File: src/rtl/apb_pkg.sv
// Shared state encoding and default bus widths for the arbitrated APB master.
package apb_pkg;
    localparam int APB_ADDR_W = 8;
    localparam int APB_DATA_W = 8;

    typedef enum logic [1:0] {IDLE, SETUP, ACCESS} apb_state_t;
endpackage

File: src/rtl/apb_rr_arbiter.sv
// Two-way round-robin arbiter; the last-grant pointer moves only when a grant is taken.
module apb_rr_arbiter
    import apb_pkg::*;
(
    input  logic       i_clk,
    input  logic       i_rst,
    input  logic [1:0] i_req_valid,
    input  logic       i_grant_en,
    output logic       o_winner,
    output logic       o_any_valid
);
    logic r_last;
    logic w_winner;

    // Pointer resets to 1 so requester 0 takes the first tie.
    always_comb begin
        w_winner = i_req_valid[1];
        if (i_req_valid == 2'b11) w_winner = ~r_last;
    end

    always_ff @(posedge i_clk) begin
        if (i_rst)           r_last <= 1'b1;
        else if (i_grant_en) r_last <= w_winner;
    end

    assign o_winner    = w_winner;
    assign o_any_valid = |i_req_valid;
endmodule

File: src/rtl/apb_arb_master.sv
// APB master serving two local requesters: arbitrates, runs SETUP/ACCESS with a
// bounded PREADY wait, and returns read data or a timeout error to the winner.
module apb_arb_master
    import apb_pkg::*;
#(
    parameter int ADDR_WIDTH = APB_ADDR_W,
    parameter int DATA_WIDTH = APB_DATA_W,
    parameter int TIMEOUT    = 16
) (
    input  logic                    PCLK,
    input  logic                    PRESET,
    input  logic [1:0]              REQ_VALID,
    input  logic [1:0]              REQ_WRITE,
    input  logic [2*ADDR_WIDTH-1:0] REQ_ADDR,
    input  logic [2*DATA_WIDTH-1:0] REQ_WDATA,
    output logic [1:0]              REQ_ACCEPT,
    output logic [1:0]              RSP_VALID,
    output logic                    RSP_ERR,
    output logic [DATA_WIDTH-1:0]   RSP_RDATA,
    output logic                    BUSY,
    output logic                    PSEL,
    output logic                    PENABLE,
    output logic                    PWRITE,
    output logic [ADDR_WIDTH-1:0]   PADDR,
    output logic [DATA_WIDTH-1:0]   PWDATA,
    input  logic [DATA_WIDTH-1:0]   PRDATA,
    input  logic                    PREADY
);
    localparam int               CNT_W    = $clog2(TIMEOUT + 1);
    localparam logic [CNT_W-1:0] CNT_LAST = CNT_W'(TIMEOUT - 1);
    localparam logic [CNT_W-1:0] CNT_MAX  = CNT_W'(TIMEOUT);

    apb_state_t r_state, w_state_nxt;
    logic                  r_grant;
    logic [CNT_W-1:0]      r_cnt;
    logic                  r_psel, r_penable, r_pwrite, r_rsp_err;
    logic [ADDR_WIDTH-1:0] r_paddr;
    logic [DATA_WIDTH-1:0] r_pwdata, r_rsp_rdata;
    logic [1:0]            r_accept, r_rsp_valid;

    logic                  w_psel_nxt, w_penable_nxt, w_grant_en;
    logic                  w_done_ok, w_done_tmo, w_winner, w_any;
    logic [1:0]            w_accept_nxt, w_rsp_valid_nxt;
    logic [1:0][ADDR_WIDTH-1:0] w_req_addr;
    logic [1:0][DATA_WIDTH-1:0] w_req_wdata;

    assign w_req_addr  = REQ_ADDR;
    assign w_req_wdata = REQ_WDATA;

    apb_rr_arbiter u_arb (
        .i_clk       (PCLK),
        .i_rst       (PRESET),
        .i_req_valid (REQ_VALID),
        .i_grant_en  (w_grant_en),
        .o_winner    (w_winner),
        .o_any_valid (w_any)
    );

    // Next-state logic also yields the next value of every registered output,
    // so each output is visible in the same cycle as the state it belongs to.
    always_comb begin
        w_state_nxt     = r_state;
        w_grant_en      = 1'b0;
        w_psel_nxt      = 1'b0;
        w_penable_nxt   = 1'b0;
        w_accept_nxt    = 2'b00;
        w_rsp_valid_nxt = 2'b00;
        w_done_ok       = 1'b0;
        w_done_tmo      = 1'b0;
        case (r_state)
            IDLE: begin
                if (w_any) begin
                    w_grant_en             = 1'b1;
                    w_state_nxt            = SETUP;
                    w_psel_nxt             = 1'b1;
                    w_accept_nxt[w_winner] = 1'b1;
                end
            end
            SETUP: begin
                w_state_nxt   = ACCESS;
                w_psel_nxt    = 1'b1;
                w_penable_nxt = 1'b1;
            end
            ACCESS: begin
                if (PREADY) begin
                    w_done_ok                = 1'b1;
                    w_state_nxt              = IDLE;
                    w_rsp_valid_nxt[r_grant] = 1'b1;
                end else if (r_cnt == CNT_LAST) begin
                    w_done_tmo               = 1'b1;
                    w_state_nxt              = IDLE;
                    w_rsp_valid_nxt[r_grant] = 1'b1;
                end else begin
                    w_psel_nxt    = 1'b1;
                    w_penable_nxt = 1'b1;
                end
            end
            default: w_state_nxt = IDLE;
        endcase
    end

    always_ff @(posedge PCLK) begin
        if (PRESET) begin
            r_state     <= IDLE;
            r_grant     <= 1'b0;
            r_cnt       <= '0;
            r_psel      <= 1'b0;
            r_penable   <= 1'b0;
            r_pwrite    <= 1'b0;
            r_paddr     <= '0;
            r_pwdata    <= '0;
            r_accept    <= 2'b00;
            r_rsp_valid <= 2'b00;
            r_rsp_err   <= 1'b0;
            r_rsp_rdata <= '0;
        end else begin
            r_state     <= w_state_nxt;
            r_psel      <= w_psel_nxt;
            r_penable   <= w_penable_nxt;
            r_accept    <= w_accept_nxt;
            r_rsp_valid <= w_rsp_valid_nxt;
            if (w_grant_en) begin
                r_grant  <= w_winner;
                r_pwrite <= REQ_WRITE[w_winner];
                r_paddr  <= w_req_addr[w_winner];
                r_pwdata <= w_req_wdata[w_winner];
            end
            // r_cnt holds the number of ACCESS cycles already completed.
            if (r_state != ACCESS)  r_cnt <= '0;
            else if (r_cnt != CNT_MAX) r_cnt <= r_cnt + CNT_W'(1);
            if (w_done_ok) begin
                r_rsp_err   <= 1'b0;
                r_rsp_rdata <= r_pwrite ? '0 : PRDATA;
            end else if (w_done_tmo) begin
                r_rsp_err   <= 1'b1;
                r_rsp_rdata <= '0;
            end
        end
    end

    assign REQ_ACCEPT = r_accept;
    assign RSP_VALID  = r_rsp_valid;
    assign RSP_ERR    = r_rsp_err;
    assign RSP_RDATA  = r_rsp_rdata;
    assign BUSY       = r_psel;
    assign PSEL       = r_psel;
    assign PENABLE    = r_penable;
    assign PWRITE     = r_pwrite;
    assign PADDR      = r_paddr;
    assign PWDATA     = r_pwdata;
endmodule

File: config.mk
export PLATFORM = asap7
export DESIGN_NAME = apb_arb_master
export DESIGN_NICKNAME = d
export VERILOG_FILES = /design/src/rtl/apb_pkg.sv /design/src/rtl/apb_rr_arbiter.sv /design/src/rtl/apb_arb_master.sv
export SDC_FILE = /design/constraint.sdc
export NUM_CORES = 1
export LEC_CHECK = 0
export ABC_AREA = 1
export ABC_CLOCK_PERIOD_IN_PS = 170
export BUFFER_PORTS_ARGS = -buffer_cell BUFx2_ASAP7_75t_R
export CORE_MARGIN = 1.2
export CORE_UTILIZATION = 40
export CORNER = BC
export DETAILED_ROUTE_END_ITERATION = 7
export GPL_TIMING_DRIVEN = 0
export PLACE_DENSITY = 0.71
export SKIP_CTS_REPAIR_TIMING = 1
export SLEW_MARGIN = 10
export SYNTH_ARGS = -nofsm -noshare
export SYNTH_HDL_FRONTEND = slang
export SYNTH_SLANG_ARGS = --single-unit
File: constraint.sdc
# times in ps, capacitances in fF
create_clock -name PCLK -period 170 [get_ports PCLK]
set_input_delay 17 -clock PCLK [delete_from_list [all_inputs] [get_ports PCLK]]
set_output_delay 17 -clock PCLK [all_outputs]
set_load 1 [all_outputs]
=== Word-level counts from Yosys, hierarchy flattened ===
Cells that the tools add are included.

* Register bits after elaboration: 41
* Bits in latches: 0
* Memory bits (writable): 0
* ROM bits: 0
* Output and inout bits: 33
* Word-level logic and storage cells: 71
* Memories kept: 0

* Add/sub/neg operators: 1
* $mul: 0
* Divide/modulo/power cells: 0
* $lt $le $gt $ge: 4
* Eq/ne operators: 8
* Shift operators: 0
* Muxes and demuxes: 31
* Bitwise operators: 4
* Reduce and logical (&&, ||, !) cells: 10

{| class="wikitable"
|+ Operators with widths
! cell !! count
|-
| 2-to-1 mux 8 bit || 7
|-
| 2-to-1 mux 1 bit || 14
|-
| 2-to-1 mux 2 bit || 5
|-
| OR reduction 2 bit || 4
|-
| one-hot mux 2 bit (3 select lines) || 1
|-
| adder 5 x 1 -> 5 bit, second input constant || 1
|-
| == test 5 x 4 -> 1 bit, second input constant || 1
|-
| inequality test 5 bit, second input constant || 1
|-
| == test 2 bit, second input constant || 2
|-
| less-than comparator 1 x 2 -> 1 bit, second input constant || 2
|-
| inverter 1 bit || 4
|-
| inequality test 3 bit, second input constant || 1
|-
| one-hot mux 1 bit (3 select lines) || 1
|-
| OR reduction 3 bit || 1
|-
| demux 1 bit (select 1 bit) || 2
|-
| == test 2 x 1 -> 1 bit, second input constant || 1
|-
| >= comparator 1 bit, second input constant || 2
|-
| logical AND 1 bit || 2
|-
| zero test 2 bit || 1
|-
| inequality test 2 x 1 -> 1 bit, second input constant || 1
|-
| inequality test 2 bit, second input constant || 1
|-
| one-hot mux 1 bit (2 select lines) || 1
|-
| AND reduction 2 bit || 1
|-
| nonzero test 2 bit || 1
|}

=== Longest topological paths before layout ===
Gate-level depths: netlist of run 1.

* Word-level depth: 6
* Depth in mapped cells: 7
* Gate-level depth less buffers: 5

=== Hierarchy ===
From an unflattened synthesis of run 1, not the netlist that was laid out.

* Cell total of the unflattened synthesis: 228
* Area, all modules: 28.125 um^2

{| class="wikitable"
|+ By module, submodules not included
! module !! times used !! cells an instance !! area an instance (um^2) !! seq. area each (um^2)
|-
| apb_arb_master || 1 || 219 || 27.148 || 11.664
|-
| apb_rr_arbiter || 1 || 9 || 0.977 || 0.292
|}

=== Least setup slack after synthesis of run 1 ===
Ideal clock, no wire load.

* Path kind: reg2reg
* From: register r_cnt[2]
* To: register r_psel, in the netlist BUSY
* Library setup time: 13.9 ps
* Arrival time: 143.3 ps
* Data required time: 156.1 ps
* Setup slack: 12.8 ps
* Stages on the path, launching flop included: 6
* Path buffers: 0
* Period minus slack after synthesis: 157.2 ps
* Cell sequence: DFFHQNx1 > NOR2x2 > AND2x4 > AOI21x1 > AOI21x1 > AOI21x1

* Longest elaborated chain between the ends: 4

{| class="wikitable"
|+ RTL lines
! what !! line !! text
|-
| start, declared || apb_arb_master.sv:35 || <nowiki>logic [CNT_W-1:0] r_cnt;</nowiki>
|-
| start signal, assigned || apb_arb_master.sv:130 || <nowiki>else if (r_cnt != CNT_MAX) r_cnt <= r_cnt + CNT_W'(1);</nowiki>
|-
| == test 5 x 4 -> 1 bit || apb_arb_master.sv:89 || <nowiki>end else if (r_cnt == CNT_LAST) begin</nowiki>
|-
| 2-to-1 mux 1 bit || apb_arb_master.sv:89 ||
|-
| 2-to-1 mux 1 bit || apb_arb_master.sv:85 || <nowiki>if (PREADY) begin</nowiki>
|-
| one-hot mux 1 bit (3 select lines) || apb_arb_master.sv:70 || <nowiki>case (r_state)</nowiki>
|-
| end signal, assigned || apb_arb_master.sv:118 || <nowiki>r_psel <= w_psel_nxt;</nowiki>
|-
| end, declared || apb_arb_master.sv:36 || <nowiki>logic r_psel, r_penable, r_pwrite, r_rsp_err;</nowiki>
|}

No other way between the ends.
A chain may end at the register's enable or synchronous reset.

=== Final worst setup path of run 1 ===
* From: register r_state[0]
* To: register r_pwdata[0], in the netlist PWDATA[0]

* Longest elaborated chain between the ends: 2

{| class="wikitable"
|+ RTL lines
! what !! line !! text
|-
| start, declared || apb_arb_master.sv:33 || <nowiki>apb_state_t r_state, w_state_nxt;</nowiki>
|-
| start signal, assigned || apb_arb_master.sv:117 || <nowiki>r_state <= w_state_nxt;</nowiki>
|-
| zero test 2 bit || apb_arb_master.sv:70 ||
|-
| 2-to-1 mux 1 bit || apb_arb_master.sv:70 ||
|-
| end signal, assigned || apb_arb_master.sv:126 || <nowiki>r_pwdata <= w_req_wdata[w_winner];</nowiki>
|-
| end, declared || apb_arb_master.sv:38 || <nowiki>logic [DATA_WIDTH-1:0] r_pwdata, r_rsp_rdata;</nowiki>
|}

No other way between the ends.

==> metrics, run 1 <==
Hold Vio Cnt, Final 0; CP Data Arrival Time 192 ps; GR Layer Usage M3 10.04%; fmax roughly 6200 MHz; Final ANT Viol Nets 0; Synth top area share 42.75%; crit-path leading delay family flip-flops; Synth area leaders DFFHQNx1 (43%), OA21x2 (14%), AND2x2 (6.9%); Antenna Cells 0; Mapped Nets around 270; multi-input gate area in the final layout 13.18 µm²; io pins 80; Initial DRC Count 30; Worst Tran Pin Value 70.89 ps; die width 10.76 µm; sequential cell area approximately 12 µm²; DRC viols 0; most frequent cells in the layout BUFx2 (114), DFFHQNx1 (41), INVx1 (41); clock buffer depth 2; slowest cell delay on critical path 49 ps; Sum Neg Setup Slack 0 ps; DR WL/cell 1.394 µm; Skew-Pair Late Insertion Delay between 30 and 40 ps; Ys Warns 1; outcome complete, no violations; grt total ovfl 0; vias per cell 5.280; GR M2 Demand/Resource 11.92%; Rows 30; slew margin rel. between 70% and 80%; clk root buf BUFx2; clock-pin slew on the worst setup and hold paths 26 ps; Total Routing Usage GR 5.815%; clock skew approximately 3 ps; Final setup viols 0; initial core utilization 41.51%; largest net degree at the start of global routing 12; crit start category flip-flop; placed cell count between 300 and 400; die height 10.76 µm; final core utilization 56.13%; maxcap violations 0; post-synthesis sequential element count 41; M4 GRT Util 4.171%; hpwl dp 414.7 µm; setup ws final a little under 10 ps; synthesized area 27.96 µm²; VDD IR max 0.005060 V; GPL Wtd Cong 0.5250; commonest non-fill, non-tap cell in the layout BUFx2; share of cells above drive strength 1 55.65%; Final Hold Slack 2.550 ps; CP Capture Type flip-flop; Crit Path Category flip-flop to flip-flop; max-slew violations 0; flop2flop setup slack 10 ps; crit share post-route 94.32%; Clock Sinks 41; Hold WC Path Type primary input to flip-flop; Area Growth Syn to Fin 35.19%; Required @ worst endpoint between 200 and 250 ps; H-tree depth 2; final cell count without fillers 396; die area roughly 120 µm²; crit-path cells NAND2x1, NOR2x1, INVx3, BUFx3, AO21x1, OA21x2; worst slack at placement 3.298 ps; Pwr Total approximately 0.8 mW; Pleak 22.58 nW; Final Critical Period 160.3 ps; Final Cell Area between 30 and 40 µm²; CP max-delay cell DFFHQNx1; busiest layer in global routing M2; Area after DPL ~35 µm²; register area share after synthesis 42.75%; vias in the first global route 1960; Vias between 2000 and 2500; Syn Inst Count 227; Netlist cell types 21; Filler cells 367; setup repair after global routing missed its margin no; first-pass GRT wire length about 850 µm; Mapped Avg Cell Area 0.1232 µm²; first-pass iteration count of the detailed router 3; Core Region approximately 67 µm²; nets ~380; CP max FO 10; CTS Buf Count 5; final WL 552 µm; CTS tree built; pwr dens around 22000 nW/µm²; Bufs and invs on worst path 2; area leader, netlist DFFHQNx1; count of input and output buffers 78
## final cells by class
type                       instances  share of cell area (%)
sequential                        41                   31.62
clock buffer                       7                   1.465
buffer                            11                   2.391
inverter                          43                   5.129
timing repair buffer             102                   19.90
tap                               60                   4.628
multi-input combinational        132                   34.86
## cell families (layout without fill, tap and decap cells)
| group | after synthesis | count (layout) | share of synthesized area [%] |
|---|---|---|---|
| AOI/OAI and AO/OA | 77 | 77 | 28.52 |
| buffers and inverters | 54 | 163 | 10.11 |
| and+or+nand+nor | 53 | 53 | 17.47 |
| DFF | 41 | 41 | 42.75 |
| xor gates and xnor gates | 2 | 2 | 1.147 |
## where the power goes
part	total, mW	switching [mW]	leakage (nW)	internal, mW
combinational	0.235	0.103	15.6	0.132
sequential	0.412	0.0100	6.63	0.402
clock	0.174	0.112	0.348	0.0615
## synth_stat cells (all sizes together)
master  number
NAND3        1
OA211        1
AND2        23
BUF         11
DFFHQN      41
AOI211       1
NAND2       11
OA21        37
XOR2         2
AND3         6
INV         43
NOR2        12
OAI21        9
AOI21       11
AO21        18
## final timing paths
| kind | from | cells past startpoint | end |
|---|---|---|---|
| setup / recovery | r_state[0] | 6 | PWDATA[0] |
| hold reg to reg | r_grant | 1 | RSP_VALID[0] |
| hold / removal | REQ_WRITE[0] | 3 | PWRITE |
| setup reg to reg | r_state[0] | 6 | PWDATA[0] |
## registers in the layout, summed over array words and instances (netlist names), 2 cells and up
signal,cells
PADDR,8
PWDATA,8
RSP_RDATA,8
r_cnt,5
REQ_ACCEPT,2
RSP_VALID,2
r_state,2
## worst register-to-register path, stage delays in order, from the launching register on
cell and delay, ps:
DFFHQNx1 49, NAND2x1 15, NOR2x1 19, INVx3 16, BUFx3 24, AO21x1 16
OA21x2 16
## metal layers
layer / wire length (µm) / vias up
M7: 0 / -
M6: 0 / 0
M5: 37 / 0
M4: 72 / 45
M3: 234 / 110
M2: 207 / 1007
M1: - / 929
Note: power is estimated with default switching activity, not from simulation.
==> inputs of run 2 (changes only) <==
--- a/config.mk
+++ b/config.mk
@@ -8,6 +8,7 @@
 export ABC_AREA = 1
 export ABC_CLOCK_PERIOD_IN_PS = 170
 export BUFFER_PORTS_ARGS = -buffer_cell BUFx2_ASAP7_75t_R
+export CORE_ASPECT_RATIO = 1.75
 export CORE_MARGIN = 1.2
 export CORE_UTILIZATION = 40
 export CORNER = BC
==> run 2 against run 1 <==
  * Core utilization is 3.5 points higher
  * Combinational power increased by 6%
  * Count of clock-buffer cells in the layout rose by 1
  * First-iteration DRC count decreased by 57%
  * Highest routed layer unchanged
==> metrics, run 2 (same netlist as run 1, synthesis figures left out) <==
outcome complete, no violations; crit start category flip-flop; CP Data Arrival Time 198 ps (+6 ps); Final setup viols 0 (unchanged); most frequent cells in the layout BUFx2 (129), DFFHQNx1 (41), INVx1 (41); crit share post-route 95.26% (+0.94 points); H-tree depth 2 (unchanged); clock-pin slew on the worst setup and hold paths 18 ps (-8 ps); GPL Wtd Cong 0.4982 (-5.1%); Initial DRC Count 13 (-57%); die area 117.4 µm² (+1.4%); count of input and output buffers 78 (unchanged); Seq pwr share 43.8% (-6.4 points); Vias 2242 (+7.2%); hpwl dp 446.6 µm (+7.7%); final cell count without fillers 437 (+10%); final core utilization 59.61% (+3.5 points); Skew-Pair Late Insertion Delay 42 ps (+4 ps); Final Cell Area 40.33 µm² (+6.7%); Final ANT Viol Nets 0 (unchanged); Final Critical Period 161.9 ps (+1.594 ps); vias per cell 5.130 (-2.8%); DR WL/cell 1.368 µm (-1.8%); initial core utilization 41.34% (-0.18 points); commonest non-fill, non-tap cell in the layout BUFx2; vias in the first global route 2084 (+6.3%); setup repair after global routing missed its margin no; CTS tree built; pwr dens 23370 nW/µm² (+7.7%); Clock Power Share 29.6% (+8.4 points); share of total power in combinational logic 26.6% (-2.0 points); Core Region 67.65 µm² (+0.43%); maxcap violations 0 (unchanged); Required @ worst endpoint 206 ps (+4 ps); fmax 6175 MHz (-0.98%); placed cell count 385 (+5.5%); Hold Vio Cnt, Final 0 (unchanged); grt total ovfl 0 (unchanged); Total Routing Usage GR 6.100% (+0.29 points); Rows 40 (+33%); CTS Buf Count 5 (unchanged); Area after DPL 35.98 µm² (+1.6%); internal power 0.7037 mW (+18%); sw power 0.2387 mW (+6.0%); die width 8.720 µm (-19%); largest net degree at the start of global routing 13 (+1); Sum Neg Setup Slack 0 ps (unchanged); die height 13.46 µm (+25%); CP Capture Type flip-flop; Pwr Total 0.9424 mW (+15%); DRC viols 0 (unchanged); io pins 80 (unchanged); nets 403 (+5.2%); clock buffer depth 2 (unchanged); max-slew violations 0 (unchanged); Worst Tran Pin Value 72.33 ps (+1.438 ps); Sw Share 25.33% (-2.1 points); Clock Sinks 41 (unchanged); Area Growth Syn to Fin 44.22%; Pleak 24.00 nW (+6.3%); VDD IR max 0.005179 V (+2.3%); Hold WC Path Type primary input to flip-flop; slew margin rel. 77.40% (-0.45 points); CP max FO 10 (unchanged); first-pass GRT wire length 898 µm (+6.3%); final WL 598 µm (+8.3%); Crit Path Category flip-flop to flip-flop; share of cells above drive strength 1 58.26% (+2.6 points); clk root buf BUFx4; clock skew 2.391 ps (-0.6018 ps); first-pass iteration count of the detailed router 2 (-1); Antenna Cells 0 (unchanged)
## run 2: cell types whose count changed in the layout (fill, tap and decap cells not counted), sizes merged
cell  change
BUF      +21
## run 2: cell type report
| type | count | area (µm²) |
|---|---|---|
| Inverter | 43 | 1.925 |
| Clock buffer | 8 | 1.050 |
| Sequential cell | 41 | 11.96 |
| Timing Repair Buffer | 122 | 8.981 |
| Buffer | 11 | 0.9040 |
| Multi-Input combinational cell | 132 | 13.18 |
| Fill cell | 402 | 27.32 |
| Tap cell | 80 | 2.333 |
## run 2: critical path: stages (launching register included)
cell	delay, ps
DFFHQNx1	47
NAND2x1	14
NOR2x1	17
INVx2	19
BUFx3	25
AO21x1	15
OA21x2	15
## run 2: worst paths after layout
path	endpoint	slack (ps)	startpoint	depth (start not counted)
max	PADDR[4]	8	r_state[0]	6
min	PADDR[6]	1	REQ_ADDR[14]	3
max reg2reg	PADDR[4]	8	r_state[0]	6
min reg2reg	RSP_RDATA[6]	43	RSP_RDATA[6]	3
## run 2: power by group through the flow
stage / clock [mW] / sequential [mW] / combinational, mW
2_1_floorplan: 0 / 0.425 / 0.158
3_3_place_gp: 0 / 0.426 / 0.223
3_5_place_dp: 0 / 0.426 / 0.223
4_1_cts: 0.282 / 0.413 / 0.224
5_1_grt: 0.292 / 0.414 / 0.264
6_report: 0.279 / 0.413 / 0.250
## run 2: per-layer routing
layer	routed length, µm	vias to the layer above	share of wire [%]	track usage (%)
M1	-	970	-	-
M2	193	1093	32	10.24
M3	306	117	51	12.22
M4	41	62	6.9	2.780
M5	56	0	9.4	4.902
M6	0	0	0	0
M7	0	-	0	0
## run 2: stage by stage
stage	hold slack [ps]	setup slack (ps)
floorplan	22.16	12.78
global placement	28.84	2.453
detailed placement	29.45	1.306
CTS	-16.95	0.3374
global route	-0.1054	1.426
finish	0.9739	8.060
==> inputs of run 3 (changes only) <==
--- a/config.mk
+++ b/config.mk
@@ -6,7 +6,7 @@
 export NUM_CORES = 1
 export LEC_CHECK = 0
 export ABC_AREA = 1
-export ABC_CLOCK_PERIOD_IN_PS = 170
+export ABC_CLOCK_PERIOD_IN_PS = 155
 export BUFFER_PORTS_ARGS = -buffer_cell BUFx2_ASAP7_75t_R
 export CORE_ASPECT_RATIO = 1.75
 export CORE_MARGIN = 1.2
@@ -14,7 +14,7 @@
 export CORNER = BC
 export DETAILED_ROUTE_END_ITERATION = 7
 export GPL_TIMING_DRIVEN = 0
-export PLACE_DENSITY = 0.71
+export PLACE_DENSITY = 0.67
 export SKIP_CTS_REPAIR_TIMING = 1
 export SLEW_MARGIN = 10
 export SYNTH_ARGS = -nofsm -noshare
==> constraint.sdc (replaced) <==
# times in ps, capacitances in fF
create_clock -name PCLK -period 155 [get_ports PCLK]
set_input_delay 15.5 -clock PCLK [delete_from_list [all_inputs] [get_ports PCLK]]
set_output_delay 15.5 -clock PCLK [all_outputs]
set_load 1 [all_outputs]
==> run 3 against run 2 <==
  * Total power increased by 1.0%
  * Combinational power rose by 8.8%
  * Largest power group unchanged
  * Die area is the same
  * Maximum frequency up 7.8%
  * Worst hold slack better by 0.099 ps
  * First-iteration DRC count increased by 15%
==> metrics, run 3 (same netlist as run 1, synthesis figures left out) <==
outcome complete, no violations; DRC viols 0 (unchanged); setup ws final 4.716 ps (-3.344 ps); Pwr Total 0.9519 mW (+1.0%); count of input and output buffers 78 (unchanged); DR WL/cell 1.344 µm (-1.8%); initial core utilization 41.34% (unchanged); worst slack at placement -8.933 ps (-10.24 ps); Total Routing Usage GR 5.969% (-0.13 points); M2 wire length 202 µm (+4.7%); clock buffer depth 2 (unchanged); die width 8.720 µm (unchanged); CTS Buf Count 5 (unchanged); Initial DRC Count 15 (+2); Skew-Pair Late Insertion Delay 41 ps (about the same); setup repair after global routing missed its margin no; maxcap violations 0 (unchanged); CP Capture Type flip-flop; Sum Neg Setup Slack 0 ps (unchanged); Area after DPL 36.00 µm² (about the same); Hold WC Path Type primary input to flip-flop; Worst Tran Pin Value 46.89 ps (-25.44 ps); io pins 80 (unchanged); Crit Path Category flip-flop to flip-flop; VDD IR max 0.005068 V (-2.1%); crit share post-route 96.96% (+1.7 points); final cell count without fillers 442 (+1.1%); WL M3 295 µm (-3.6%); Final Critical Period 150.3 ps (-11.66 ps); clock-pin slew on the worst setup and hold paths 17 ps (-2 ps); Vias 2272 (+1.3%); fmax 6654 MHz (+7.8%); placed cell count 385 (unchanged); CTS tree built; clock skew 1.944 ps (-0.4477 ps); CP Data Arrival Time 181 ps (-16 ps); hpwl dp 436.8 µm (-2.2%); vias in the first global route 2025 (-2.8%); clk root buf BUFx4; Required @ worst endpoint 186 ps (-20 ps); Pleak 24.00 nW (about the same); GPL Wtd Cong 0.5004 (+0.44%); crit start category flip-flop; Filler cells 376 (-6.5%); H-tree depth 2 (unchanged); Core Region 67.65 µm² (unchanged); Antenna Cells 0 (unchanged); Final ANT Viol Nets 0 (unchanged); grt total ovfl 0 (unchanged); share of cells above drive strength 1 59.39% (+1.1 points); Rows 40 (unchanged); final core utilization 59.87% (+0.26 points); Hold Vio Cnt, Final 0 (unchanged); Area Growth Syn to Fin 44.84%; multi-input gate area in the final layout 13.18 µm² (unchanged); most frequent cells in the layout BUFx2 (136), DFFHQNx1 (40), INVx1 (40); first-pass iteration count of the detailed router 2 (unchanged); largest net degree at the start of global routing 12 (-1); nets 409 (+1.5%); sequential cell area 11.97 µm² (+0.12%); vias per cell 5.140 (+0.19%); Clock Sinks 41 (unchanged); M4 wire length 41 µm (unchanged); final WL 594 µm (-0.67%); Final Hold Slack 1.073 ps (+0.09857 ps); commonest non-fill, non-tap cell in the layout BUFx2; Final Cell Area 40.50 µm² (+0.43%); pwr dens 23500 nW/µm² (+0.57%); die area 117.4 µm² (unchanged); max-slew violations 0 (unchanged); CP max FO 5 (-5); die height 13.46 µm (unchanged); Final setup viols 0 (unchanged); first-pass GRT wire length 884 µm (-1.6%); slew margin rel. 85.35% (+7.9 points)
[run 3: cell types whose count changed in the layout (fill, tap and decap cells not counted)]
cell,previous run,this run
BUFx6f,2,3
DFFHQNx2,0,1
INVx1,41,40
INVx3,1,2
BUFx2,129,136
BUFx12,2,0
BUFx3,3,1
BUFx4f,0,1
DFFHQNx1,41,40
[run 3: power by group]
| group | total (mW) | internal (mW) | switching, mW |
|---|---|---|---|
| clock | 0.227 | 0.101 | 0.126 |
| sequential | 0.453 | 0.442 | 0.0112 |
| combinational | 0.272 | 0.155 | 0.117 |
[run 3: final cells by class]
type                            instances  area share, %
Buffer                                 10          2.016
Clock buffer                            7          1.728
Inverter                               43          4.824
Multi-Input combinational cell        132          32.54
Sequential cell                        41          29.55
Tap cell                               80          5.760
Timing Repair Buffer                  129          23.58
[run 3: worst paths after layout]
path                     start            to  slack [ps]  cells past startpoint
setup / recovery      r_cnt[2]  RSP_RDATA[3]           5                      6
hold / removal       PRDATA[4]  RSP_RDATA[4]           1                      4
setup reg to reg      r_cnt[2]  RSP_RDATA[3]           5                      6
hold reg to reg   RSP_RDATA[5]  RSP_RDATA[5]          43                      3
[run 3: worst max-delay path, cell delays in order (launching register included)]
cell	delay (ps)
DFFHQNx2	53
NOR2x2	13
AND2x4	16
AOI21x1	18
BUFx6f	20
OAI21x1	8
AOI21x1	9
[run 3: layer usage]
layer / vias up / global-route usage [%] / part of all wire (%)
M7: - / 0 / 0
M6: 0 / 0 / 0
M5: 0 / 4.476 / 9.1
M4: 51 / 3.058 / 6.9
M3: 104 / 11.46 / 50
M2: 1136 / 10.60 / 34
M1: 981 / - / -
